### src/rtl/wb_pkg.sv
// Shared types and constants for the Wishbone bus arbiter slice.
// Imported by the arbiter top and its timeout counter.
package wb_pkg;

    typedef enum logic [1:0] {
        IDLE   = 2'd0,
        GRANT0 = 2'd1,
        GRANT1 = 2'd2
    } arb_state_t;

    localparam int WB_DEFAULT_TIMEOUT = 1024;
    localparam int WB_AW = 32;
    localparam int WB_DW = 32;

    typedef struct packed {
        logic               cyc;
        logic               stb;
        logic               we;
        logic [WB_DW/8-1:0] wstrb;
        logic [WB_AW-1:0]   addr;
        logic [WB_DW-1:0]   data;
    } wb_req_t;

    typedef struct packed {
        logic [WB_DW-1:0] data;
        logic             ack;
        logic             err;
    } wb_rsp_t;

endpackage

### src/rtl/wb_timeout_counter.sv
// Per-transaction watchdog: counts strobed cycles without ack and
// flags when the granted access has waited its full budget.
module wb_timeout_counter
    import wb_pkg::*;
#(
    parameter int TIMEOUT_CYCLES = WB_DEFAULT_TIMEOUT,
    parameter int TIMEOUT_CW     = $clog2(TIMEOUT_CYCLES + 1)
) (
    input  logic clk,
    input  logic rst_n,
    input  logic clr,
    input  logic inc,
    output logic expired
);

    localparam int CW = (TIMEOUT_CW < 1) ? 1 : TIMEOUT_CW;
    localparam int LAST_I = (TIMEOUT_CYCLES > 0) ? TIMEOUT_CYCLES - 1 : 0;
    localparam logic [CW-1:0] LAST = CW'(LAST_I);

    logic [CW-1:0] cnt;

    always_ff @(posedge clk or negedge rst_n) begin
        if (!rst_n) begin
            cnt <= '0;
        end else if (clr) begin
            cnt <= '0;
        end else if (inc && cnt != LAST) begin
            cnt <= cnt + CW'(1);
        end
    end

    // A zero budget disables the watchdog entirely.
    assign expired = (TIMEOUT_CYCLES != 0) && (cnt == LAST);

endmodule

### src/rtl/wb_bus_arbiter.sv
// 2:1 round-robin Wishbone-classic arbiter sharing one core bus
// between the instruction (m0) and data (m1) masters.
module wb_bus_arbiter
    import wb_pkg::*;
#(
    parameter int ADDR_WIDTH     = 32,
    parameter int DATA_WIDTH     = 32,
    parameter int TIMEOUT_CYCLES = WB_DEFAULT_TIMEOUT,
    parameter int TIMEOUT_CW     = $clog2(TIMEOUT_CYCLES + 1)
) (
    input  logic                    sys_clk,
    input  logic                    rst_n,

    input  logic                    m0_cyc_i,
    input  logic                    m0_stb_i,
    input  logic                    m0_we_i,
    input  logic [DATA_WIDTH/8-1:0] m0_wstrb_i,
    input  logic [ADDR_WIDTH-1:0]   m0_addr_i,
    input  logic [DATA_WIDTH-1:0]   m0_data_i,
    output logic [DATA_WIDTH-1:0]   m0_data_o,
    output logic                    m0_ack_o,
    output logic                    m0_err_o,

    input  logic                    m1_cyc_i,
    input  logic                    m1_stb_i,
    input  logic                    m1_we_i,
    input  logic [DATA_WIDTH/8-1:0] m1_wstrb_i,
    input  logic [ADDR_WIDTH-1:0]   m1_addr_i,
    input  logic [DATA_WIDTH-1:0]   m1_data_i,
    output logic [DATA_WIDTH-1:0]   m1_data_o,
    output logic                    m1_ack_o,
    output logic                    m1_err_o,

    output logic                    s_cyc_o,
    output logic                    s_stb_o,
    output logic                    s_we_o,
    output logic [DATA_WIDTH/8-1:0] s_wstrb_o,
    output logic [ADDR_WIDTH-1:0]   s_addr_o,
    output logic [DATA_WIDTH-1:0]   s_data_o,
    input  logic [DATA_WIDTH-1:0]   s_data_i,
    input  logic                    s_ack_i,

    output logic [1:0]              grant_o
);

    arb_state_t state;
    logic       prio;
    logic       req0, req1;
    logic       g0, g1;
    logic       ack_fwd, tmo, expired;
    logic       cnt_clr, cnt_inc;

    assign req0 = m0_cyc_i & m0_stb_i;
    assign req1 = m1_cyc_i & m1_stb_i;
    assign g0   = (state == GRANT0);
    assign g1   = (state == GRANT1);

    always_comb begin
        s_cyc_o   = 1'b0;
        s_stb_o   = 1'b0;
        s_we_o    = 1'b0;
        s_wstrb_o = '0;
        s_addr_o  = '0;
        s_data_o  = '0;
        unique case (1'b1)
            g0: begin
                s_cyc_o   = m0_cyc_i;
                s_stb_o   = m0_stb_i;
                s_we_o    = m0_we_i;
                s_wstrb_o = m0_wstrb_i;
                s_addr_o  = m0_addr_i;
                s_data_o  = m0_data_i;
            end
            g1: begin
                s_cyc_o   = m1_cyc_i;
                s_stb_o   = m1_stb_i;
                s_we_o    = m1_we_i;
                s_wstrb_o = m1_wstrb_i;
                s_addr_o  = m1_addr_i;
                s_data_o  = m1_data_i;
            end
            default: ;
        endcase
    end

    // A master that dropped cyc never sees a late ack or err.
    assign ack_fwd = s_cyc_o & s_ack_i;
    assign tmo     = s_cyc_o & ~s_ack_i & expired;

    assign m0_ack_o  = g0 & ack_fwd;
    assign m1_ack_o  = g1 & ack_fwd;
    assign m0_err_o  = g0 & tmo;
    assign m1_err_o  = g1 & tmo;
    assign m0_data_o = s_data_i;
    assign m1_data_o = s_data_i;
    assign grant_o   = {g1, g0};

    assign cnt_clr = ~(g0 | g1) | s_ack_i | tmo;
    assign cnt_inc = (g0 | g1) & s_stb_o & ~s_ack_i;

    wb_timeout_counter #(
        .TIMEOUT_CYCLES (TIMEOUT_CYCLES),
        .TIMEOUT_CW     (TIMEOUT_CW)
    ) u_tmo (
        .clk     (sys_clk),
        .rst_n   (rst_n),
        .clr     (cnt_clr),
        .inc     (cnt_inc),
        .expired (expired)
    );

    // prio=0 favours m0 when both request from IDLE.
    always_ff @(posedge sys_clk or negedge rst_n) begin
        if (!rst_n) begin
            state <= IDLE;
            prio  <= 1'b0;
        end else begin
            unique case (state)
                IDLE: begin
                    if (req0 && (!req1 || !prio)) begin
                        state <= GRANT0;
                    end else if (req1) begin
                        state <= GRANT1;
                    end
                end
                GRANT0: begin
                    if (!m0_cyc_i) begin
                        state <= IDLE;
                    end else if (s_ack_i) begin
                        prio  <= 1'b1;
                        state <= req1 ? GRANT1 : (req0 ? GRANT0 : IDLE);
                    end else if (tmo) begin
                        prio  <= 1'b1;
                        state <= IDLE;
                    end
                end
                GRANT1: begin
                    if (!m1_cyc_i) begin
                        state <= IDLE;
                    end else if (s_ack_i) begin
                        prio  <= 1'b0;
                        state <= req0 ? GRANT0 : (req1 ? GRANT1 : IDLE);
                    end else if (tmo) begin
                        prio  <= 1'b0;
                        state <= IDLE;
                    end
                end
                default: state <= IDLE;
            endcase
        end
    end

endmodule

### config.mk
export PLATFORM = asap7
export DESIGN_NAME = wb_bus_arbiter
export DESIGN_NICKNAME = d
export VERILOG_FILES = /design/src/rtl/wb_pkg.sv /design/src/rtl/wb_timeout_counter.sv /design/src/rtl/wb_bus_arbiter.sv
export SDC_FILE = /design/constraint.sdc
export NUM_CORES = 1
export LEC_CHECK = 0
export ABC_AREA = 1
export ABC_CLOCK_PERIOD_IN_PS = 300
export BUFFER_PORTS_ARGS = -buffer_cell BUFx2_ASAP7_75t_R
export CORE_MARGIN = 1
export CORE_UTILIZATION = 34
export CORNER = TC
export DETAILED_ROUTE_END_ITERATION = 6
export GPL_TIMING_DRIVEN = 0
export PLACE_DENSITY_LB_ADDON = 0.2
export SKIP_CTS_REPAIR_TIMING = 1
export SLEW_MARGIN = 20
export SYNTH_ARGS = -nofsm -noshare
export SYNTH_HDL_FRONTEND = slang
export SYNTH_SLANG_ARGS = --single-unit
### constraint.sdc
# times in ps, capacitances in fF
create_clock -name sys_clk -period 300 [get_ports sys_clk]
set_input_delay 60 -clock sys_clk [delete_from_list [all_inputs] [get_ports sys_clk]]
set_output_delay 60 -clock sys_clk [all_outputs]
set_load 10 [all_outputs]
==> Word level (Yosys, flattened, before mapping) <==
Index checks and enable logic that the tools add are counted.
Widths: inputs -> output; s select.
{ "word_totals": {"latchBits": 0, "output_inout_bits": 141, "regBits": 14, "input_bits": 177, "ram_bits": 0, "mem_count": 0, "wordCells": 65, "mem_bits_ro": 0} }
{ "op_classes": {"muxes": 27, "div": 0, "n_bitwise": 16, "shifts": 0, "multipliers": 0, "n_eq_ne": 9, "reduce_logical": 9, "magnitude_cmp": 0, "n_addsub": 1} }
{ "ops": {"columns": ["op", "count"], "rows": [
  ["$pmux 32 s2", 2],
  ["$mux 11", 2],
  ["$mux 2", 10],
  ["$add 11x1->11 const B", 1],
  ["$and 1x1->1", 11],
  ["$eq 11x10->1 const B", 1],
  ["$ne 11x10->1 const B", 1],
  ["$pmux 1 s2", 4],
  ["$pmux 4 s2", 1],
  ["$mux 1", 7],
  ["$ne 3x2->1 const B", 2],
  ["$pmux 2 s3", 1],
  ["$reduce_and 5->1", 1],
  ["$ne 2x2->1 const B", 2],
  ["$reduce_bool 2->1", 2],
  ["$ne 3x3->1 const B", 1],
  ["$or 1x1->1", 3],
  ["$eq 2x1->1 const B", 1],
  ["$eq 2x2->1 const B", 1],
  ["$logic_and 1x1->1", 2],
  ["$logic_not 1->1", 2],
  ["$logic_not 2->1", 1],
  ["$not 1->1", 2],
  ["$logic_or 1x1->1", 1]
]} }

==> Logic depth before layout (Yosys ltp) <==
Gate-level depths: netlist of the first run.
{ "logic_depth": {"depth_word": 8, "ltp_mapped": 9, "mapped_depth_nobuf": 9} }

==> Modules after synthesis <==
From an unflattened synthesis of the first run, not the netlist that was laid out.
{ "unflattened": {"hier_cells": 281, "area_unflattened_um2": 32.805} }
{ "by_module_without_submodules": {"columns": ["mod", "seq_area_each_um2", "area_per_inst_um2", "cells_per_inst", "instances"], "rows": [
  ["wb_bus_arbiter", 1.137, 21.156, 196, 1],
  ["wb_timeout_counter", 4.170, 11.649, 85, 1]
]} }

==> Worst setup path after synthesis of the first run <==
OpenSTA, ideal clock, no wires.
{ "synth_timing": {"path_kind": "reg2out", "start": "reg state[0]", "end": "out m0_err_o", "stages_incl_launch_ff": 6, "path_slack_ps": -56.0, "arrival_time_ps": 296.0, "t_required_ps": 240.0, "path_buffers": 0, "cell_sequence": "DFFASRHQNx1 INVx2 NOR2x2 AOI22x1 INVx1 AND5x1"} }
{ "synth_via": {"elab_chain_len": 5, "word_cells_on_any_way": 6, "classes_between": "eq/ne (2); mux (1); bitwise (3)"} }
{ "synth_lines": {"columns": ["item", "line_no", "text"], "rows": [
  ["start, declared", "wb_bus_arbiter.sv:46", "arb_state_t state;"],
  ["start signal, assigned", "wb_bus_arbiter.sv:131", "state <= req1 ? GRANT1 : (req0 ? GRANT0 : IDLE);"],
  ["start signal, assigned", "wb_bus_arbiter.sv:142", "state <= req0 ? GRANT0 : (req1 ? GRANT1 : IDLE);"],
  ["$eq 2x2->1 / $eq 2x1->1 (equally long branches)", "wb_bus_arbiter.sv:56, wb_bus_arbiter.sv:55", null],
  ["$pmux 1 s2 (*)", "wb_bus_arbiter.sv:65", "unique case (1'b1)"],
  ["net s_cyc_o", "wb_bus_arbiter.sv:34", "output logic s_cyc_o,"],
  ["$and 1x1->1 (*) (2 in a row)", "wb_bus_arbiter.sv:88", "assign tmo = s_cyc_o & ~s_ack_i & expired;"],
  ["$and 1x1->1 (*)", "wb_bus_arbiter.sv:92", "assign m0_err_o = g0 & tmo;"],
  ["end, declared", "wb_bus_arbiter.sv:22", "output logic m0_err_o,"]
]} }
The timed path passes the listed nets; every way through them passes the cells marked *.

==> Worst setup path in the final report of the first run <==
{ "layout_timing": {"start": "reg state[1]", "end": "out s_data_o[21]"} }
{ "layout_via": {"elab_chain_len": 2, "word_cells_on_any_way": 3, "classes_between": "eq/ne (2); mux (1)"} }
{ "layout_lines": {"columns": ["item", "line_no", "text"], "rows": [
  ["$eq 2x2->1 / $eq 2x1->1 (equally long branches)", "wb_bus_arbiter.sv:56, wb_bus_arbiter.sv:55", null],
  ["$pmux 32 s2 (*)", "wb_bus_arbiter.sv:65", null],
  ["end, declared", "wb_bus_arbiter.sv:39", "output logic [DATA_WIDTH-1:0] s_data_o,"]
]} }
Mark *: on every way between the ends. The rest lies on a longest branch, timed or not.

==> results of run 1 <==
## registers in the layout, summed over array words and instances, names as in the netlist
| signal | flops |
|---|---|
| prio | 1 |
| u_tmo.cnt | 11 |
| state | 2 |
## stage by stage
stage / power [mW] / TNS (ps) / worst slack [ps] / hold slack (ps)
after floorplan: 0.697 / -177 / -5.81 / 38.8
after global placement: 0.903 / -1758 / -33.6 / 59.0
after detailed placement: 0.905 / -1925 / -35.7 / 60.9
after CTS: 0.933 / -5750 / -86.9 / 17.7
after global routing: 1.21 / -2473 / -37.9 / 16.4
final: 1.18 / -1942 / -31.1 / 17.4
## placed cells by master, fill, tap and decap left out
master | Yosys | layout
BUFx2 | 82 | 276
AO21x1 | 1 | 1
NOR3x1 | 6 | 6
OA21x2 | 2 | 2
BUFx3 | 0 | 21
AND3x1 | 4 | 4
AOI22x1 | 1 | 1
AO22x1 | 69 | 12
NAND3x1 | 1 | 1
TIEHIx1 | 1 | 14
INVx1 | 13 | 12
BUFx4f | 0 | 5
NOR2x2 | 6 | 6
NAND2x1 | 12 | 12
AOI21x1 | 5 | 5
INVx2 | 2 | 2
INVx3 | 0 | 1
AND5x2 | 0 | 2
AOI211x1 | 2 | 2
AND4x1 | 1 | 1
DFFASRHQNx1 | 14 | 14
OAI21x1 | 6 | 6
NAND2x2 | 4 | 4
INVx6 | 1 | 1
BUFx6f | 0 | 81
BUFx12f | 0 | 3
OR3x1 | 3 | 3
AO22x2 | 0 | 57
NOR2x1 | 16 | 16
OR2x4 | 1 | 1
AND2x2 | 5 | 5
## worst max-delay path, cell delays in order (launching register included)
cell	delay (ps)
DFFASRHQNx1	72
INVx2	19
NOR2x2	19
BUFx6f	28
BUFx3	27
AO22x2	34
BUFx6f	25
## cell type report
cell class | instances | area, µm²
fillers | 453 | 22.6
repair buffers | 301 | 27.9
tie cells | 14 | 0.612
plain buffers | 82 | 7.04
well taps | 68 | 1.98
clock buffers | 3 | 0.219
multi-input cells | 147 | 18.8
flip-flops and latches | 14 | 5.31
inverters | 16 | 0.831
## how the worst min path moves through the flow
stage                       startpoint            to  cells after the start
after floorplan                  rst_n          prio                      0
after global placement    u_tmo.cnt[5]  u_tmo.cnt[5]                      1
after detailed placement  u_tmo.cnt[5]  u_tmo.cnt[5]                      1
after CTS                        rst_n  u_tmo.cnt[1]                      1
after global routing             rst_n  u_tmo.cnt[1]                      1
final                            rst_n  u_tmo.cnt[1]                      1
## per-layer routing
metal / GRT usage, % / wire length (µm) / vias up
M1: - / - / 1481
M2: 21.6 / 402 / 1983
M3: 29.5 / 775 / 415
M4: 8.59 / 280 / 218
M5: 7.85 / 217 / 2
M6: 0 / 0 / 0
M7: 0 / 0 / -
## where the power goes
part / internal (mW) / leakage [nW] / switching, mW
logic: 0.447 / 63.3 / 0.664
registers: 0.0414 / 2.04 / 0.00467
clock network: 0.0104 / 0.205 / 0.0165
## cells by family (layout without fill, tap and decap cells)
kind of cell,count (synthesis),after routing,synth area share (%)
buffers and inverters,98,402,22.8
other,1,14,0.147
flip-flops,14,14,17.8
AO/OA/AOI/OAI,86,86,37.3
AND/OR/NAND/NOR,61,61,21.9
==> out/metrics.json, run 1 <==
{
  "status": {"value": "finished with violations"},
  "failing_checks": {"value": "negative setup slack"},
  "cts-root-buf": {"value": "BUFx2"},
  "clk_transition_reported_paths": {"value": 24, "unit": "ps"},
  "io_pins": {"value": 318},
  "worst_clk_skew": {"value": 3.24, "unit": "ps"},
  "detailed_place.area": {"value": 54.0, "unit": "µm²"},
  "grt_pass1_vias": {"value": 3828},
  "n_antenna_cell": {"value": 0},
  "floorplan.die_area": {"value": 129, "unit": "µm²"},
  "synth.yosys.seq_area_share": {"value": 17.8, "unit": "%"},
  "critical_path.max_fanout": {"value": 10},
  "timing.critical_path.required": {"value": 240, "unit": "ps"},
  "antenna_left": {"value": 0},
  "clkSinkCount": {"value": 14},
  "final_core_util": {"value": 73.5, "unit": "%"},
  "cts_tree": {"value": "built"},
  "wl_per_cell": {"value": 2.60, "unit": "µm"},
  "ir_worst_vdd": {"value": 7.65, "unit": "mV"},
  "postLayoutSetupSlackWorst": {"value": -31.1, "unit": "ps"},
  "placement.io_buffers": {"value": 285},
  "post-route-min-period": {"value": 331, "unit": "ps"},
  "syn2layout_area_growth": {"value": 111, "unit": "%"},
  "final_max_slew_viol_count": {"value": 0},
  "ctsHtreeMaxLevel": {"value": 1},
  "relSlewSlack": {"value": 80.6, "unit": "%"},
  "floorplan.die.height": {"value": 11.4, "unit": "µm"},
  "synthMostInstantiatedCell": {"value": "BUFx2"},
  "synth_cell_type_count": {"value": 25},
  "aggregate_global_routing_overflow": {"value": 0},
  "design.final.nets": {"value": 756},
  "timing.critical_path.from": {"value": "state[1]"},
  "max-cap-violations": {"value": 0},
  "syn-cell-area": {"value": 29.8, "unit": "µm²"},
  "grt_pass1_wl": {"value": 2130, "unit": "µm"},
  "finalSetupViolations": {"value": 76},
  "yosys_synthesis_warning_count": {"value": 1},
  "layoutNonFillerInstCount": {"value": 645},
  "wl": {"value": 1680, "unit": "µm"},
  "final_layout_size_suffix_gt1_share": {"value": 80.9, "unit": "%"},
  "vias": {"value": 4099},
  "grt_start_max_net_pins": {"value": 15},
  "detailedRoute.firstPassIterationCount": {"value": 3},
  "max_slew.worst_pin.slew": {"value": 61.9, "unit": "ps"},
  "maxClockFrequency": {"value": 3020, "unit": "MHz"},
  "post_synth_main_area_contributors": {"value": "AO22x1, BUFx2, DFFASRHQNx1"},
  "globalplace.congestion": {"value": 0.619},
  "number_of_cts_inserted_buffers": {"value": 3},
  "drtIter0Drc": {"value": 61},
  "groute.usage.overall": {"value": 13.8, "unit": "%"},
  "avgViaCountPerCell": {"value": 6.36},
  "critical_path.endpoint_type": {"value": "output pin"},
  "clock_tree.buffer_depth": {"value": 2},
  "fraction_of_registers_with_async_set_or_reset_after_synthesis": {"value": 100, "unit": "%"},
  "timing.critical_path.arrival": {"value": 271, "unit": "ps"},
  "worstSetupStartpointType": {"value": "flop"},
  "final_cell_area": {"value": 62.7, "unit": "µm²"},
  "r2r.worst_path.cells": {"value": 9},
  "power_per_cell_area": {"value": 18900, "unit": "nW/µm²"},
  "dieWidth": {"value": 11.4, "unit": "µm"},
  "setup_repair_after_global_routing_missed_its_margin": {"value": "yes"},
  "worst-r2r-setup-slack": {"value": 8, "unit": "ps"},
  "remaining_design_rule_violation_count": {"value": 0},
  "report.final.hold_viol_count": {"value": 0},
  "worstSetupEndpoint": {"value": "s_data_o[21]"},
  "dp_hpwl": {"value": 1450, "unit": "µm"},
  "num_rows": {"value": 34},
  "worst_r2r_startpoint": {"value": "state[1]"},
  "number_of_flip_flops_and_latches_in_the_synthesized_netlist": {"value": 14},
  "criticalPathCategory": {"value": "reg2out"},
  "insertion_delay": {"value": 42, "unit": "ps"},
  "start_util": {"value": 34.9, "unit": "%"},
  "synth_flop_cell": {"value": "DFFASRHQNx1"},
  "post-synth-top-area-fraction": {"value": 30.4, "unit": "%"},
  "commonest_cells_in_the_netlist": {"value": "BUFx2, AO22x1, NOR2x1"},
  "final_min_period_over_clock_period": {"value": 110, "unit": "%"},
  "fp.coreArea": {"value": 85.3, "unit": "µm²"},
  "holdCritPathClass": {"value": "in2async"},
  "post_synth_inst_count": {"value": 260},
  "power.leakage": {"value": 65.5, "unit": "nW"},
  "synth.largest_area_cell": {"value": "AO22x1"},
  "avgSynthCellArea": {"value": 0.115, "unit": "µm²"},
  "inst_count_dp": {"value": 626},
  "rr_endpoint": {"value": "u_tmo.cnt[6]"}
}
No activity file was read; power rests on OpenSTA's default activity.
==> run 2: changes to the inputs <==
==> constraint.sdc (replaced) <==
# times in ps, capacitances in fF
create_clock -name sys_clk -period 300 [get_ports sys_clk]
set_input_delay 30 -clock sys_clk [delete_from_list [all_inputs] [get_ports sys_clk]]
set_output_delay 30 -clock sys_clk [all_outputs]
set_load 10 [all_outputs]
==> out/metrics.json, run 2 (synthesized netlist as in run 1, its figures left out) <==
{
  "max_slew.worst_pin.slew": {"value": 61.6, "unit": "ps", "change": "-0.371 ps"},
  "grt_pass1_vias": {"value": 3825, "change": "-0.078%"},
  "detailedRoute.firstPassIterationCount": {"value": 2, "change": "-1"},
  "io_pins": {"value": 318, "change": "unchanged"},
  "wl": {"value": 1780, "unit": "µm", "change": "+6.2%"},
  "design.final.nets": {"value": 759, "change": "+0.40%"},
  "power_per_cell_area": {"value": 18800, "unit": "nW/µm²", "change": "-0.63%"},
  "largest_reg_flops": {"value": 11, "change": "unchanged"},
  "cp_cell_sequence": {"value": "BUFx3, NOR2x2, AOI22x1, INVx2, AND5x2, BUFx6f"},
  "rr_endpoint": {"value": "u_tmo.cnt[0]"},
  "maxClockFrequency": {"value": 3220, "unit": "MHz", "change": "+6.7%"},
  "crit_path_max_incr_delay": {"value": 77, "unit": "ps", "change": "+5 ps"},
  "globalplace.congestion": {"value": 0.609, "change": "-1.5%"},
  "avgViaCountPerCell": {"value": 6.64, "change": "+4.4%"},
  "layoutNonFillerInstCount": {"value": 648, "change": "+0.47%"},
  "worst_r2r_startpoint": {"value": "state[0]"},
  "top_registers": {"value": "u_tmo.cnt x11, state x2, prio x1"},
  "final_layout_size_suffix_gt1_share": {"value": 82.9, "unit": "%", "change": "+2.0 points"},
  "worst_clk_skew": {"value": 2.81, "unit": "ps", "change": "-0.428 ps"},
  "criticalPathCategory": {"value": "reg2out"},
  "dp_hpwl": {"value": 1510, "unit": "µm", "change": "+4.5%"},
  "critPathBufInv": {"value": 3, "change": "-1"},
  "layout_commonest_cell": {"value": "BUFx2"},
  "drtIter0Drc": {"value": 60, "change": "-1.6%"},
  "floorplan.die.height": {"value": 11.4, "unit": "µm", "change": "unchanged"},
  "critical_path.max_fanout": {"value": 5, "change": "-5"},
  "gate_family_responsible_for_the_most_delay_along_the_worst_path": {"value": "flip-flops"},
  "timing.critical_path.required": {"value": 270, "unit": "ps", "change": "+30 ps"},
  "worst_path_max_delay_cell": {"value": "DFFASRHQNx1"},
  "clkSinkCount": {"value": 14, "change": "unchanged"},
  "remaining_design_rule_violation_count": {"value": 0, "change": "unchanged"},
  "worst-r2r-setup-slack": {"value": 5, "unit": "ps", "change": "-3 ps"},
  "failing_checks": {"value": "negative setup slack"},
  "finalSetupTns": {"value": -136, "unit": "ps", "change": "+1806 ps"},
  "clock_tree.buffer_depth": {"value": 2, "change": "unchanged"},
  "timing.critical_path.arrival": {"value": 280, "unit": "ps", "change": "+9 ps"},
  "max-cap-violations": {"value": 0, "change": "unchanged"},
  "vias": {"value": 4300, "change": "+4.9%"},
  "dieWidth": {"value": 11.4, "unit": "µm", "change": "unchanged"},
  "critical_path.endpoint_type": {"value": "output pin"},
  "layout.filler_cells": {"value": 428, "change": "-5.5%"},
  "power.leakage": {"value": 68.3, "unit": "nW", "change": "+4.2%"},
  "num_rows": {"value": 34, "change": "unchanged"},
  "ir_worst_vdd": {"value": 6.17, "unit": "mV", "change": "-19%"},
  "totalPowerFinal": {"value": 1.20, "unit": "mW", "change": "+1.0%"},
  "final_min_period_over_clock_period": {"value": 103, "unit": "%", "change": "-6.9 points"},
  "number_of_cts_inserted_buffers": {"value": 3, "change": "unchanged"},
  "status": {"value": "finished with violations"},
  "worstSetupStartpointType": {"value": "flop"},
  "inst_count_dp": {"value": 626, "change": "unchanged"},
  "grt_start_max_net_pins": {"value": 15, "change": "unchanged"},
  "multiInputGateArea": {"value": 19.2, "unit": "µm²", "change": "+1.9%"},
  "report.final.hold_viol_count": {"value": 0, "change": "unchanged"},
  "syn2layout_area_growth": {"value": 114, "unit": "%"},
  "floorplan.die_area": {"value": 129, "unit": "µm²", "change": "unchanged"},
  "wl_per_cell": {"value": 2.75, "unit": "µm", "change": "+5.7%"},
  "final-seq-area": {"value": 5.31, "unit": "µm²", "change": "unchanged"},
  "finalSetupViolations": {"value": 53, "change": "-30%"},
  "antenna_left": {"value": 0, "change": "unchanged"},
  "cts-root-buf": {"value": "BUFx2"},
  "top_register": {"value": "u_tmo.cnt"},
  "final_cell_area": {"value": 63.7, "unit": "µm²", "change": "+1.7%"},
  "groute.usage.overall": {"value": 14.5, "unit": "%", "change": "+0.66 points"},
  "post-route-min-period": {"value": 310, "unit": "ps", "change": "-20.7 ps"},
  "insertion_delay": {"value": 41, "unit": "ps", "change": "about the same"},
  "clk_transition_reported_paths": {"value": 24, "unit": "ps", "change": "about the same"},
  "aggregate_global_routing_overflow": {"value": 0, "change": "unchanged"},
  "holdCritPathClass": {"value": "in2async"},
  "detailed_place.area": {"value": 53.1, "unit": "µm²", "change": "-1.6%"},
  "setup_repair_after_global_routing_missed_its_margin": {"value": "yes"},
  "ctsHtreeMaxLevel": {"value": 1, "change": "unchanged"},
  "grt_pass1_wl": {"value": 2190, "unit": "µm", "change": "+3.2%"},
  "cts_tree": {"value": "built"},
  "postLayoutSetupSlackWorst": {"value": -10.4, "unit": "ps", "change": "+20.7 ps"},
  "start_util": {"value": 34.9, "unit": "%", "change": "unchanged"},
  "n_antenna_cell": {"value": 0, "change": "unchanged"},
  "final_core_util": {"value": 74.8, "unit": "%", "change": "+1.2 points"},
  "timing.critical_path.from": {"value": "state[0]"},
  "final_max_slew_viol_count": {"value": 0, "change": "unchanged"},
  "most-common-layout-cells": {"value": "BUFx2, BUFx6f, AO22x2, BUFx3, NOR2x1"},
  "relSlewSlack": {"value": 80.8, "unit": "%", "change": "+0.12 points"},
  "r2r.worst_path.cells": {"value": 9, "change": "unchanged"},
  "placement.io_buffers": {"value": 285, "change": "unchanged"},
  "fp.coreArea": {"value": 85.3, "unit": "µm²", "change": "unchanged"}
}
[run 2: cell types whose count changed in the layout (fill, tap and decap cells not counted)]
cell / change
AO22x1: -10
INVx3: -1
NAND2x1: -1
BUFx2: +4
AO22x2: +10
NAND2x2: +2
BUFx6f: -5
BUFx12f: +5
BUFx3: -2
INVx2: +1
[run 2: where the power goes]
part | switching (mW) | internal (mW)
registers | 0.00415 | 0.0414
logic | 0.670 | 0.454
clock network | 0.0164 | 0.0104
[run 2: final cells by class]
type	count	share of cell area, %
Buffer	82	12.5
Clock buffer	3	0.343
Inverter	16	1.28
Multi-Input combinational cell	148	30.1
Sequential cell	14	8.33
Tap cell	68	3.11
Tie cell	14	0.961
Timing Repair Buffer	303	43.3
[run 2: how the worst max path moves through the flow]
stage | cells past startpoint | slack (ps) | end
floorplan | 5 | 7 | m0_err_o
global placement | 6 | -6 | s_data_o[26]
detailed placement | 6 | -6 | s_data_o[26]
CTS | 6 | -57 | s_data_o[26]
global route | 6 | -16 | m0_err_o
finish | 6 | -10 | m0_err_o
[run 2: stage by stage]
step	hold WS (ps)	setup WS, ps
global route	3.53	-15.9
global placement	37.3	-5.57
CTS	-12.0	-57.0
finish	3.97	-10.4
floorplan	8.84	6.67
detailed placement	37.7	-6.46
[run 2: per-layer routing]
metal | vias to the layer above | track usage, % | routed length, µm
M1 | 1488 | - | -
M2 | 2073 | 21.0 | 406
M3 | 527 | 29.7 | 779
M4 | 212 | 10.2 | 328
M5 | 0 | 10.5 | 264
M6 | 0 | 0 | 0
M7 | - | 0 | 0
